## src/rtl/gcd_operand_feeder_if.sv

```systemverilog
// Handshake and core-bus bundle for the GCD operand feeder.
// master: the feeder; slave: the environment (requester, consumer, core).
interface gcd_operand_feeder_if #(
   parameter int W = 16
);
   logic         in_valid;
   logic         in_ready;
   logic [W-1:0] in_a;
   logic [W-1:0] in_b;
   logic         out_valid;
   logic         out_ready;
   logic [W-1:0] out_gcd;
   logic         out_err;
   logic         core_start;
   logic [W-1:0] core_data;
   logic         core_done;
   logic [W-1:0] core_result;

   modport master (
      input  in_valid, in_a, in_b, out_ready, core_done, core_result,
      output in_ready, out_valid, out_gcd, out_err, core_start, core_data
   );

   modport slave (
      output in_valid, in_a, in_b, out_ready, core_done, core_result,
      input  in_ready, out_valid, out_gcd, out_err, core_start, core_data
   );
endinterface

```

## src/rtl/gcd_operand_feeder.sv

```systemverilog
// Drives the GCD core start/serial-load protocol for one operand pair,
// bypasses zero operands and times out on a hung core.
module gcd_operand_feeder #(
   parameter int W       = 16,
   parameter int TIMEOUT = 1024
) (
   input  logic                  clk,
   input  logic                  rst,
   gcd_operand_feeder_if.master  bus,
   output logic                  busy
);
   localparam int CW = (TIMEOUT > 2) ? $clog2(TIMEOUT) : 1;
   localparam logic [CW-1:0] CNT_LAST = CW'(TIMEOUT - 1);

   typedef enum logic [2:0] {
      S_IDLE,
      S_START,
      S_LOAD_B,
      S_WAIT,
      S_RESP
   } state_t;

   state_t        state_q, state_d;
   logic [W-1:0]  a_q, a_d;
   logic [W-1:0]  b_q, b_d;
   logic [W-1:0]  gcd_q, gcd_d;
   logic          err_q, err_d;
   logic [CW-1:0] cnt_q, cnt_d;

   // State, operand, result and timeout registers
   always_ff @(posedge clk) begin
      if (rst) begin
         state_q <= S_IDLE;
         a_q     <= '0;
         b_q     <= '0;
         gcd_q   <= '0;
         err_q   <= 1'b0;
         cnt_q   <= '0;
      end else begin
         state_q <= state_d;
         a_q     <= a_d;
         b_q     <= b_d;
         gcd_q   <= gcd_d;
         err_q   <= err_d;
         cnt_q   <= cnt_d;
      end
   end

   // Next-state: accept, load A then B, wait for done or timeout, respond
   always_comb begin
      state_d = state_q;
      a_d     = a_q;
      b_d     = b_q;
      gcd_d   = gcd_q;
      err_d   = err_q;
      cnt_d   = cnt_q;
      unique case (state_q)
         S_IDLE: begin
            if (bus.in_valid && !bus.core_done) begin
               a_d = bus.in_a;
               b_d = bus.in_b;
               if ((bus.in_a == '0) || (bus.in_b == '0)) begin
                  gcd_d   = bus.in_a | bus.in_b;
                  err_d   = 1'b0;
                  state_d = S_RESP;
               end else begin
                  state_d = S_START;
               end
            end
         end
         S_START: begin
            state_d = S_LOAD_B;
         end
         S_LOAD_B: begin
            cnt_d   = '0;
            state_d = S_WAIT;
         end
         S_WAIT: begin
            cnt_d = cnt_q + CW'(1);
            if (bus.core_done) begin
               gcd_d   = bus.core_result;
               err_d   = 1'b0;
               state_d = S_RESP;
            end else if (cnt_q == CNT_LAST) begin
               gcd_d   = '0;
               err_d   = 1'b1;
               state_d = S_RESP;
            end
         end
         S_RESP: begin
            if (bus.out_ready) begin
               state_d = S_IDLE;
            end
         end
         default: begin
            state_d = S_IDLE;
         end
      endcase
   end

   // Outputs decoded from the current state
   always_comb begin
      bus.in_ready   = (state_q == S_IDLE) && !bus.core_done && !rst;
      bus.out_valid  = (state_q == S_RESP);
      bus.out_gcd    = gcd_q;
      bus.out_err    = err_q;
      bus.core_start = (state_q == S_START) ||
                       (state_q == S_LOAD_B) ||
                       (state_q == S_WAIT);
      bus.core_data  = '0;
      if (state_q == S_START) begin
         bus.core_data = a_q;
      end else if ((state_q == S_LOAD_B) || (state_q == S_WAIT)) begin
         bus.core_data = b_q;
      end
      busy = (state_q != S_IDLE);
   end
endmodule

```

## src/flat_wrapper.sv

```systemverilog
// flat-port wrapper written by rule: the top's interface ports become plain ports
module gcd_operand_feeder_flat 
#(
   parameter int W       = 16,
   parameter int TIMEOUT = 1024
)
  (clk, rst, busy, bus_in_valid, bus_in_a, bus_in_b, bus_out_ready, bus_core_done, bus_core_result, bus_in_ready, bus_out_valid, bus_out_gcd, bus_out_err, bus_core_start, bus_core_data);
  gcd_operand_feeder_if #(.W(W)) bus_i ();
  input  logic clk;
  input  logic rst;
  output logic busy;
  input wire logic [$bits(bus_i.in_valid)-1:0] bus_in_valid;
  input wire logic [$bits(bus_i.in_a)-1:0] bus_in_a;
  input wire logic [$bits(bus_i.in_b)-1:0] bus_in_b;
  input wire logic [$bits(bus_i.out_ready)-1:0] bus_out_ready;
  input wire logic [$bits(bus_i.core_done)-1:0] bus_core_done;
  input wire logic [$bits(bus_i.core_result)-1:0] bus_core_result;
  output wire logic [$bits(bus_i.in_ready)-1:0] bus_in_ready;
  output wire logic [$bits(bus_i.out_valid)-1:0] bus_out_valid;
  output wire logic [$bits(bus_i.out_gcd)-1:0] bus_out_gcd;
  output wire logic [$bits(bus_i.out_err)-1:0] bus_out_err;
  output wire logic [$bits(bus_i.core_start)-1:0] bus_core_start;
  output wire logic [$bits(bus_i.core_data)-1:0] bus_core_data;
  assign bus_i.in_valid = bus_in_valid;
  assign bus_i.in_a = bus_in_a;
  assign bus_i.in_b = bus_in_b;
  assign bus_i.out_ready = bus_out_ready;
  assign bus_i.core_done = bus_core_done;
  assign bus_i.core_result = bus_core_result;
  assign bus_in_ready = bus_i.in_ready;
  assign bus_out_valid = bus_i.out_valid;
  assign bus_out_gcd = bus_i.out_gcd;
  assign bus_out_err = bus_i.out_err;
  assign bus_core_start = bus_i.core_start;
  assign bus_core_data = bus_i.core_data;
  gcd_operand_feeder #(.W(W), .TIMEOUT(TIMEOUT)) u_core (.clk(clk), .rst(rst), .bus(bus_i), .busy(busy));
endmodule
```

## config.mk

```make
export PLATFORM = asap7
export DESIGN_NAME = gcd_operand_feeder_flat
export DESIGN_NICKNAME = d
export VERILOG_FILES = /design/src/rtl/gcd_operand_feeder_if.sv /design/src/rtl/gcd_operand_feeder.sv /design/src/flat_wrapper.sv
export SDC_FILE = /design/constraint.sdc
export NUM_CORES = 1
export LEC_CHECK = 0
export ABC_AREA = 1
export CAP_MARGIN = 10
export CELL_PAD_IN_SITES_DETAIL_PLACEMENT = 1
export CELL_PAD_IN_SITES_GLOBAL_PLACEMENT = 1
export CORE_MARGIN = 1
export CORE_UTILIZATION = 48
export CORNER = TC
export DETAILED_ROUTE_END_ITERATION = 8
export DONT_BUFFER_PORTS = 1
export GPL_TIMING_DRIVEN = 0
export PLACE_DENSITY = 0.79
export SYNTH_ARGS = -nofsm -noshare
export SYNTH_HDL_FRONTEND = slang
export SYNTH_SLANG_ARGS = --single-unit
export TNS_END_PERCENT = 30
```

## constraint.sdc

```tcl
# times in ps, capacitances in fF
create_clock -name clk -period 370 [get_ports clk]
set_input_delay 92.5 -clock clk [delete_from_list [all_inputs] [get_ports clk]]
set_output_delay 92.5 -clock clk [all_outputs]
set_load 2 [all_outputs]
```

==> results.sh, run 1 <==
export IMPL_tns_ps=0
export IMPL_rsz0062_at_grt="false"
export IMPL_power_density_mw_per_mm2=14800
export IMPL_period_share_pct=95.2
export IMPL_ant_nets=0
export IMPL_grt_usage_pct=9.94
export IMPL_worstHoldPathType="primary input to register"
export IMPL_p_leak_nw=48.1
export IMPL_dieArea_sq_um=162
export IMPL_finalCriticalPeriod_ps=352
export IMPL_floorplan_rows=39
export IMPL_synth_simple_gate_area_share_pct=25.7
export IMPL_grt_pass1_vias=3925
export IMPL_grt_pass1_wl_microns=2010
export IMPL_power_mw=0.873
export IMPL_pin_count=90
export IMPL_overflow=0
export IMPL_clk_pin_slew_worst_paths_ps=20
export IMPL_root_buffer="BUFx4"
export IMPL_critPathRequiredTime_ps=278
export IMPL_core_area_sq_um=112
export IMPL_area_growth_pct=7.20
export IMPL_syn_area_sq_um=55.1
export IMPL_ctsHoldBuffers=0
export IMPL_n_antenna_cell=0
export IMPL_synth_compound_area_share_pct=28.6
export IMPL_drcViolationCount=0
export IMPL_syn_inst=473
export IMPL_cts_buffers=9
export IMPL_synth_comb_area_leader="compound AO/OA/AOI/OAI gates"
export IMPL_first_pass_iters=4
export IMPL_dp_hpwl_microns=1050
export IMPL_cp_arrival_ps=260
export IMPL_portBuffers=0
export IMPL_drt_iter0_markers=44
export IMPL_finalClockSkew_ps=3.48
export IMPL_die_w_microns=12.7
export IMPL_wl_microns=1290
export IMPL_drive_gt1_share_pct=20.9
export IMPL_synth_seq_cells=62
export IMPL_fmax_mhz=2840
export IMPL_finalInstanceArea_sq_um=59.1
export IMPL_fin_hold_ws_ps=45.0
export IMPL_synthXorXnorAreaFrac_pct=0
export IMPL_fin_ws_ps=17.6
export IMPL_drv_cap=0
export IMPL_synth_avg_cell_area_sq_um=0.116
export IMPL_initial_core_util_pct=49.2
export IMPL_cts_tree="built"
export IMPL_vias=4009
export IMPL_slew_viol_final=0
export IMPL_dp_cells=551
export IMPL_place_ws_ps=44.0
export IMPL_globalplace_congestion=0.578
export IMPL_tightestPinTransition_ps=66.1
export IMPL_layout_nets=538
export IMPL_num_fill_cells=827
export IMPL_clock_path_buffers=2
export IMPL_ys_types=29
export IMPL_hold_violations=0
export IMPL_grt_max_degree=11
export IMPL_path_class="register to output pin"
export IMPL_final_util_pct=52.7
export IMPL_cts_max_level=3
export IMPL_status="finished clean"
export IMPL_ir_worst_vdd_mv=10.3
export IMPL_avgRoutedWirePerCell_microns=2.28
export IMPL_clk_latency_ps=61
export IMPL_synth_yosys_seq_area_share_pct=32.8
export IMPL_post_dp_cell_area_sq_um=57.4
export IMPL_crit_path_start_kind="register"
export IMPL_crit_path_end_kind="output pin"
export IMPL_syn_nets=526
export IMPL_synth_adder_area_share_pct=0
export IMPL_worstPathMaxFanout=10
export IMPL_setup_viol=0
export IMPL_cts_num_sinks=62
export IMPL_relSlewSlack_pct=79.3
export IMPL_die_h_microns=12.7
export IMPL_vias_per_cell=7.08
export IMPL_final_cells=566
export IMPL_ys_warn_count=1
synth_stat cells, drive strengths merged:
cell type | count | area [sq um]
AO21 | 18 | 1.57
AND2 | 7 | 0.671
BUF | 28 | 2.42
DFFHQN | 62 | 18.1
AO22 | 4 | 0.525
AND3 | 7 | 0.729
OAI21 | 36 | 4.20
NOR2 | 32 | 2.92
NOR3 | 2 | 0.321
AO32 | 16 | 1.87
OA211 | 34 | 3.97
OR4 | 2 | 0.204
NAND3 | 19 | 3.05
INV | 104 | 4.68
NAND2 | 71 | 6.27
OA21 | 5 | 0.510
AOI211 | 1 | 0.175
OA22 | 1 | 0.146
AOI21 | 24 | 2.80
cells by family after synthesis:
kind of cell           count (synthesis)
and+or+nand+nor                      140
DFF                                   62
AOI/OAI and AO/OA                    139
buffers and inverters                132
layer usage:
metal	vias to the layer above	wire length, microns	global-route usage [%]
M4	58	154	4.35
M1	1555	-	-
M6	0	0	0
M3	232	565	18.1
M2	2164	493	22.0
M5	0	79	4.77
M7	-	0	0
worst max-delay path: stages, from the launching register on:
cell and delay [ps]:
DFFHQNx1 73, BUFx2 43, BUFx2 40, AO32x1 40
path summary, 6_finish.rpt:
check                                               startpoint                            endpoint  slack [ps]  cells after the start
worst max-delay path            u_core.state_q[2]$_SDFFE_PP0P_                    bus_core_data[9]          18                      3
worst min register to register    u_core.cnt_q[3]$_SDFFE_PP0P_        u_core.cnt_q[3]$_SDFFE_PP0P_          71                      1
worst max register to register  u_core.state_q[1]$_SDFFE_PP0P_  u_core.bus.out_gcd[3]$_SDFFE_PP0P_          59                      9
worst min-delay path                                       rst        u_core.cnt_q[3]$_SDFFE_PP0P_          45                      2
what timing repair did:
item,CTS,global route
gates resized for setup,2,2
setup buffers,1,0
endpoints found under the setup margin,9,4
sequential cells by signal, indices dropped and copies added, names as in the netlist:
| name | flops |
|---|---|
| u_core.a_q | 16 |
| u_core.state_q | 3 |
| u_core.cnt_q | 10 |
| u_core.b_q | 16 |
| u_core.bus.out_gcd | 16 |
| u_core.bus.out_err | 1 |
layout by cell type, fill, tap and decap left out, drive strengths merged:
master / n
NOR2: 32
OA22: 1
NOR3: 2
OA21: 5
OR4: 2
NAND2: 71
AOI211: 1
AO21: 18
AO22: 4
NAND3: 19
OAI21: 36
AO32: 16
BUF: 43
AND2: 7
AOI21: 24
DFFHQN: 62
AND3: 7
INV: 104
OA211: 34
area by class of cell:
cell class | count | area [sq um] | area share, %
sequential | 62 | 18.1 | 30.6
timing repair buffer | 1 | 0.0875 | 0.148
tap | 78 | 2.27 | 3.85
clock buffer | 14 | 1.55 | 2.62
buffer | 28 | 2.43 | 4.12
multi-input combinational | 279 | 29.9 | 50.7
inverter | 104 | 4.69 | 7.95
power breakdown:
part	switching [mW]	internal (mW)
combinational	0.285	0.141
clock	0.0687	0.0722
sequential	0.0174	0.289
No activity file was read; power rests on OpenSTA's default activity.
==> inputs of run 2 (changes only) <==
--- a/config.mk
+++ b/config.mk
@@ -5,17 +5,16 @@
 export SDC_FILE = /design/constraint.sdc
 export NUM_CORES = 1
 export LEC_CHECK = 0
-export ABC_AREA = 1
 export CAP_MARGIN = 10
 export CELL_PAD_IN_SITES_DETAIL_PLACEMENT = 1
 export CELL_PAD_IN_SITES_GLOBAL_PLACEMENT = 1
 export CORE_MARGIN = 1
-export CORE_UTILIZATION = 48
+export CORE_UTILIZATION = 49
 export CORNER = TC
 export DETAILED_ROUTE_END_ITERATION = 8
 export DONT_BUFFER_PORTS = 1
 export GPL_TIMING_DRIVEN = 0
-export PLACE_DENSITY = 0.79
+export PLACE_DENSITY = 0.8
 export SYNTH_ARGS = -nofsm -noshare
 export SYNTH_HDL_FRONTEND = slang
 export SYNTH_SLANG_ARGS = --single-unit
==> run 2 against run 1 <==
  * Non-clock buffer count up 16
  * Clock power fell by 9%
  * Worst setup slack worse by 6.7 ps
  * Register-to-register slack worse by 19 ps
  * Largest power group unchanged
  * Critical path type unchanged
  * Core utilization rose by 2.4 points
  * Via count shrank 2.2%
  * Hold slack worse by 7.1 ps
  * First-iteration DRC count up 59%
  * Combinational power grew 19%
  * Sequential cell count unchanged
  * Largest cell class unchanged
  * Global-route usage increased by 0.48 points
  * Maximum frequency down 1.9%
==> results.sh, run 2 <==
export IMPL_relSlewSlack_pct=80.2
export IMPL_fin_ws_ps=10.9
export IMPL_yosysTopAreaCell="DFFHQNx1"
export IMPL_die_h_microns=12.2
export IMPL_cts_tree="built"
export IMPL_rr_worst_depth=8
export IMPL_syn_inst=407
export IMPL_synth_most_common_cell="DFFHQNx1"
export IMPL_floorplan_rows=37
export IMPL_place_ws_ps=8.00
export IMPL_crit_path_start_kind="register"
export IMPL_portBuffers=0
export IMPL_cts_num_sinks=62
export IMPL_wl_m4_microns=153
export IMPL_area_growth_pct=9.17
export IMPL_die_w_microns=12.2
export IMPL_dp_cells=481
export IMPL_syn_area_sq_um=51.2
export IMPL_power_density_mw_per_mm2=17600
export IMPL_yosys_top_cells_area="DFFHQNx1 35%, OA211x2 12%, NAND2x1 6.7%, OR4x1 5.6%, NOR2x1 4.6%"
export IMPL_clk_latency_ps=65
export IMPL_fmax_mhz=2780
export IMPL_ys_warn_count=1
export IMPL_ys_types=29
export IMPL_p_leak_nw=48.4
export IMPL_synth_yosys_seq_area_share_pct=35.3
export IMPL_layout_nets=478
export IMPL_grt_pass1_wl_microns=1950
export IMPL_overflow=0
export IMPL_ctsHoldBuffers=0
export IMPL_hold_end="u_core.b_q[6]$_SDFFE_PP0P_"
export IMPL_first_pass_iters=3
export IMPL_grt_usage_pct=10.4
export IMPL_drive_gt1_share_pct=39.5
export IMPL_vias=3921
export IMPL_syn_nets=460
export IMPL_clk_pin_slew_worst_paths_ps=34
export IMPL_synth_avg_cell_area_sq_um=0.126
export IMPL_finalClockSkew_ps=6.64
export IMPL_vias_per_cell=7.78
export IMPL_initial_core_util_pct=50.5
export IMPL_tightestPinTransition_ps=63.3
export IMPL_root_buffer="BUFx2"
export IMPL_hold_violations=0
export IMPL_setup_viol=0
export IMPL_num_fill_cells=720
export IMPL_m3RoutedLength_microns=594
export IMPL_r2r_slack_ps=40
export IMPL_finalCriticalPeriod_ps=359
export IMPL_drcViolationCount=0
export IMPL_path_class="register to output pin"
export IMPL_ys_top_cells_by_count="62 x DFFHQNx1, 51 x OA211x2, 39 x NAND2x1"
export IMPL_routed_top_layer="M5"
export IMPL_synth_seq_cells=62
export IMPL_globalplace_congestion=0.587
export IMPL_final_util_pct=55.1
export IMPL_avgRoutedWirePerCell_microns=2.52
export IMPL_power_mw=0.982
export IMPL_layout_commonest_cell="DFFHQNx1"
export IMPL_clock_path_buffers=2
export IMPL_dp_hpwl_microns=992
export IMPL_async_flop_share_pct=0
export IMPL_worstReg2RegEnd="u_core.bus.out_gcd[4]$_SDFFE_PP0P_"
export IMPL_n_antenna_cell=0
export IMPL_core_area_sq_um=101
export IMPL_rsz0062_at_grt="true"
export IMPL_cp_arrival_ps=267
export IMPL_final_cells=504
export IMPL_pin_count=90
export IMPL_grt_max_degree=20
export IMPL_worstHoldPathType="primary input to register"
export IMPL_drt_iter0_markers=70
export IMPL_dieArea_sq_um=149
export IMPL_crit_path_end_kind="output pin"
export IMPL_final_cell_mix="62 x DFFHQNx1, 51 x OA211x2, 39 x NAND2x1, 32 x BUFx2, 29 x INVx1"
export IMPL_hold_path_startpoint="bus_in_b[6]"
export IMPL_wl_m2_microns=458
export IMPL_synth_top_area_share_pct=35.3
export IMPL_period_share_pct=97.0
export IMPL_grt_pass1_vias=3800
export IMPL_reg2reg_from="u_core.state_q[2]$_SDFFE_PP0P_"
export IMPL_critPathRequiredTime_ps=278
export IMPL_ir_worst_vdd_mv=6.09
export IMPL_worstPathMaxFanout=10
export IMPL_holdPathStages=1
export IMPL_ant_nets=0
export IMPL_cts_max_level=3
export IMPL_drv_cap=0
export IMPL_wl_microns=1270
export IMPL_cts_buffers=9
export IMPL_status="finished clean"
export IMPL_synthFlopType="DFFHQNx1"
export IMPL_slew_viol_final=0
export IMPL_fin_hold_ws_ps=37.9
## run 2: changes by cell type after synthesis, sizes merged, moves of 19 or more
cell	change
OR4	+26
OAI21	-34
NAND2	-31
AND4	+19
INV	-74
## run 2: through the flow
stage               setup TNS [ps]  area, sq um
floorplan                        0         51.2
global route                 -7.88         55.9
finish                           0         55.9
global placement                 0         53.4
CTS                              0         55.6
detailed placement               0         53.4
## run 2: cell type report
cell class / count / area [sq um] / area share, %
multi-input combinational: 277 / 28.6 / 51.2
sequential: 62 / 18.1 / 32.3
buffer: 34 / 3.21 / 5.74
tap: 74 / 2.16 / 3.86
inverter: 30 / 1.33 / 2.37
clock buffer: 14 / 1.28 / 2.30
timing repair buffer: 11 / 1.08 / 1.93
clock inverter: 2 / 0.146 / 0.261
## run 2: timing repair
action	4_1_cts	5_1_grt
hold endpoints to repair	0	0
setup endpoints to repair	17	19
pin swaps	6	2
setup buffers	6	5
resized for setup	9	2
## run 2: how the worst max path moves through the flow
| stage | from | end | slack, ps | cells after the start |
|---|---|---|---|---|
| global placement | u_core.state_q[0]$_SDFFE_PP0P_ | bus_core_data[12] | 9 | 6 |
| finish | u_core.state_q[2]$_SDFFE_PP0P_ | bus_core_data[6] | 11 | 6 |
| floorplan | u_core.state_q[2]$_SDFFE_PP0P_ | bus_core_data[10] | 32 | 8 |
| detailed placement | u_core.state_q[2]$_SDFFE_PP0P_ | bus_core_data[13] | 8 | 8 |
| CTS | u_core.state_q[1]$_SDFFE_PP0P_ | bus_core_start | 0.9 | 5 |
| global route | u_core.state_q[2]$_SDFFE_PP0P_ | bus_core_data[8] | -2 | 6 |
## run 2: critical path: stages (launching register included)
cell and delay, ps:
DFFHQNx1 69, INVx2 16, BUFx6f 20, OR3x1 30
BUFx6f 22, BUFx12f 21, OAI22x1 20
## run 2: power by group
group | leakage, nW | internal [mW] | switching (mW) | total [mW]
logic | 33.0 | 0.220 | 0.287 | 0.506
registers | 13.8 | 0.302 | 0.0451 | 0.347
clock network | 1.55 | 0.0549 | 0.0732 | 0.128
total | 48.4 | 0.577 | 0.405 | 0.982
## run 2: per-layer routing
layer  global-route usage [%]  up-vias
M7                          0        -
M6                          0        0
M5                       4.12        0
M4                       4.17       56
M3                       20.5      276
M2                       22.2     2102
M1                          -     1487
## run 2: kinds of logic (layout without fill, tap and decap cells)
kind of cell	count (synthesis)	count (layout)	synth area share (%)
AO/OA/AOI/OAI	109	109	24.6
AND/OR/NAND/NOR	168	168	31.3
flip-flops	62	62	35.3
buffers and inverters	68	91	8.80
==> inputs of run 3 (changes only) <==
--- a/config.mk
+++ b/config.mk
@@ -9,12 +9,12 @@
 export CELL_PAD_IN_SITES_DETAIL_PLACEMENT = 1
 export CELL_PAD_IN_SITES_GLOBAL_PLACEMENT = 1
 export CORE_MARGIN = 1
-export CORE_UTILIZATION = 49
+export CORE_UTILIZATION = 30
 export CORNER = TC
 export DETAILED_ROUTE_END_ITERATION = 8
 export DONT_BUFFER_PORTS = 1
 export GPL_TIMING_DRIVEN = 0
-export PLACE_DENSITY = 0.8
+export PLACE_DENSITY = 0.53
 export SYNTH_ARGS = -nofsm -noshare
 export SYNTH_HDL_FRONTEND = slang
 export SYNTH_SLANG_ARGS = --single-unit
==> run 3 against run 2 <==
  * Critical path depth rose by 1
  * Cell count increased by 5.0%
  * Sequential share of layout area fell by 0.89 points
  * Clock skew down 3.4 ps
  * Wire length increased by 14%
  * Count of clock-buffer cells in the layout shrank 4
  * Combinational power is 4.5% higher
  * Die area up 52%
  * Total power up 6.0%
  * Maximum frequency increased by 0.87%
  * Hold slack gained 2.3 ps
  * Global-route usage is 2.6 points lower
  * Critical endpoint is now bus_core_data[5]
==> results.sh, run 3 (synthesis results as in run 2) <==
export IMPL_worstHoldPathType="primary input to register"
export IMPL_grt_usage_pct=7.86
export IMPL_crit_slowest_cell="DFFHQNx1"
export IMPL_avgRoutedWirePerCell_microns=2.74
export IMPL_fmax_mhz=2810
export IMPL_root_buffer="BUFx4"
export IMPL_grt_max_degree=20
export IMPL_num_fill_cells=962
export IMPL_clk_latency_ps=63
export IMPL_vias=3906
export IMPL_fin_ws_ps=14.0
export IMPL_cp_depth=7
export IMPL_drcViolationCount=0
export IMPL_drive_gt1_share_pct=40.9
export IMPL_wl_m4_microns=145
export IMPL_wl_m2_microns=598
export IMPL_ir_worst_vdd_mv=3.44
export IMPL_cp_startpoint="u_core.state_q[2]$_SDFFE_PP0P_"
export IMPL_rsz0062_at_grt="false"
export IMPL_worstPathMaxFanout=10
export IMPL_p_leak_nw=50.4
export IMPL_drt_iter0_markers=107
export IMPL_die_w_microns=15.1
export IMPL_cts_buffers=9
export IMPL_r2r_slack_ps=54
export IMPL_portBuffers=0
export IMPL_final_util_pct=34.1
export IMPL_grt_pass1_wl_microns=2160
export IMPL_floorplan_rows=48
export IMPL_tns_ps=0
export IMPL_grt_pass1_vias=3817
export IMPL_layout_commonest_cell="DFFHQNx1"
export IMPL_critPathRequiredTime_ps=278
export IMPL_tightestPinTransition_ps=61.9
export IMPL_initial_core_util_pct=30.4
export IMPL_slew_viol_final=0
export IMPL_crit_top_cell="BUFx6f"
export IMPL_finalCriticalPeriod_ps=356
export IMPL_cp_cell_sequence="BUFx6f > INVx2 > BUFx6f > OR3x1 > BUFx6f > BUFx12f > OAI22x1"
export IMPL_clock_path_buffers=2
export IMPL_endpoint="bus_core_data[5]"
export IMPL_first_pass_iters=3
export IMPL_relSlewSlack_pct=80.7
export IMPL_power_density_mw_per_mm2=18100
export IMPL_status="finished clean"
export IMPL_cp_arrival_ps=263
export IMPL_crit_path_start_kind="register"
export IMPL_crit_path_end_kind="output pin"
export IMPL_pin_count=90
export IMPL_power_mw=1.04
export IMPL_path_class="register to output pin"
export IMPL_finalClockSkew_ps=3.22
export IMPL_final_cell_mix="61 x DFFHQNx1, 51 x OA211x2, 37 x NAND2x1, 28 x INVx1, 28 x OR4x1"
export IMPL_globalplace_congestion=0.538
export IMPL_n_antenna_cell=0
export IMPL_core_area_sq_um=169
export IMPL_critPathMaxStageDelay_ps=56
export IMPL_cts_tree="built"
export IMPL_hold_violations=0
export IMPL_reg2reg_from="u_core.state_q[2]$_SDFFE_PP0P_"
export IMPL_worstReg2RegEnd="u_core.bus.out_gcd[7]$_SDFFE_PP0P_"
export IMPL_layout_nets=481
export IMPL_dp_hpwl_microns=1110
export IMPL_area_growth_pct=12.4
export IMPL_m3RoutedLength_microns=634
export IMPL_die_h_microns=15.1
export IMPL_path_buf_inv=5
export IMPL_cts_num_sinks=62
export IMPL_ant_nets=0
export IMPL_dieArea_sq_um=227
export IMPL_rr_worst_depth=8
export IMPL_period_share_pct=96.2
export IMPL_setup_viol=0
export IMPL_path_delay_family="buffers and inverters"
export IMPL_place_ws_ps=3.29
export IMPL_drv_cap=0
export IMPL_overflow=0
export IMPL_vias_per_cell=7.38
export IMPL_clk_pin_slew_worst_paths_ps=26
export IMPL_wl_microns=1450
export IMPL_cts_max_level=3
## run 3: cell types whose count changed in the layout (fill, tap and decap cells not counted), sizes merged
cell,before,now
INV,32,36
BUF,59,58
## run 3: power breakdown
group | total (mW) | internal [mW] | switching (mW)
sequential | 0.347 | 0.303 | 0.0443
combinational | 0.529 | 0.234 | 0.295
clock | 0.164 | 0.0784 | 0.0853
## run 3: final cells by class
type                       count  area (sq um)  share of cell area, %
sequential                    62          18.1                   31.4
timing repair buffer          12          1.11                   1.93
clock inverter                 6         0.510                  0.887
tap                           96          2.80                   4.87
buffer                        36          3.59                   6.23
clock buffer                  10          1.36                   2.36
inverter                      30          1.34                   2.33
multi-input combinational    277          28.7                   49.9
## run 3: worst min-delay path by stage
| stage | startpoint | end | slack, ps | cells past startpoint |
|---|---|---|---|---|
| floorplan | u_core.cnt_q[6]$_SDFFE_PP0P_ | u_core.cnt_q[6]$_SDFFE_PP0P_ | 56 | 1 |
| global placement | u_core.cnt_q[6]$_SDFFE_PP0P_ | u_core.cnt_q[6]$_SDFFE_PP0P_ | 59 | 1 |
| detailed placement | u_core.cnt_q[6]$_SDFFE_PP0P_ | u_core.cnt_q[6]$_SDFFE_PP0P_ | 59 | 1 |
| CTS | bus_in_a[11] | u_core.a_q[11]$_SDFFE_PP0P_ | 38 | 1 |
| global route | bus_in_b[8] | u_core.b_q[8]$_SDFFE_PP0P_ | 34 | 1 |
| finish | bus_in_b[8] | u_core.b_q[8]$_SDFFE_PP0P_ | 40 | 1 |
## run 3: stage by stage
| step | instance area (sq um) | hold slack, ps | instances |
|---|---|---|---|
| 3_3_place_gp | 54.0 | 58.8 | 503 |
| 5_1_grt | 57.5 | 34.4 | 529 |
| 4_1_cts | 56.7 | 38.1 | 523 |
| 2_1_floorplan | 51.2 | 55.7 | 407 |
| 3_5_place_dp | 54.0 | 58.6 | 503 |
| 6_report | 57.5 | 40.2 | 529 |
## run 3: per-layer routing
| layer | share of wire, % | track usage (%) |
|---|---|---|
| M6 | 0 | 0 |
| M2 | 41 | 17.3 |
| M4 | 10 | 4.11 |
| M5 | 4.9 | 2.97 |
| M7 | 0 | 0 |
| M3 | 44 | 14.3 |
## run 3: timing repair
item	CTS	global route
pin swaps	5	0
endpoints found under the setup margin	17	14
resized for setup	13	7
setup buffers	6	6
hold buffers	0	0
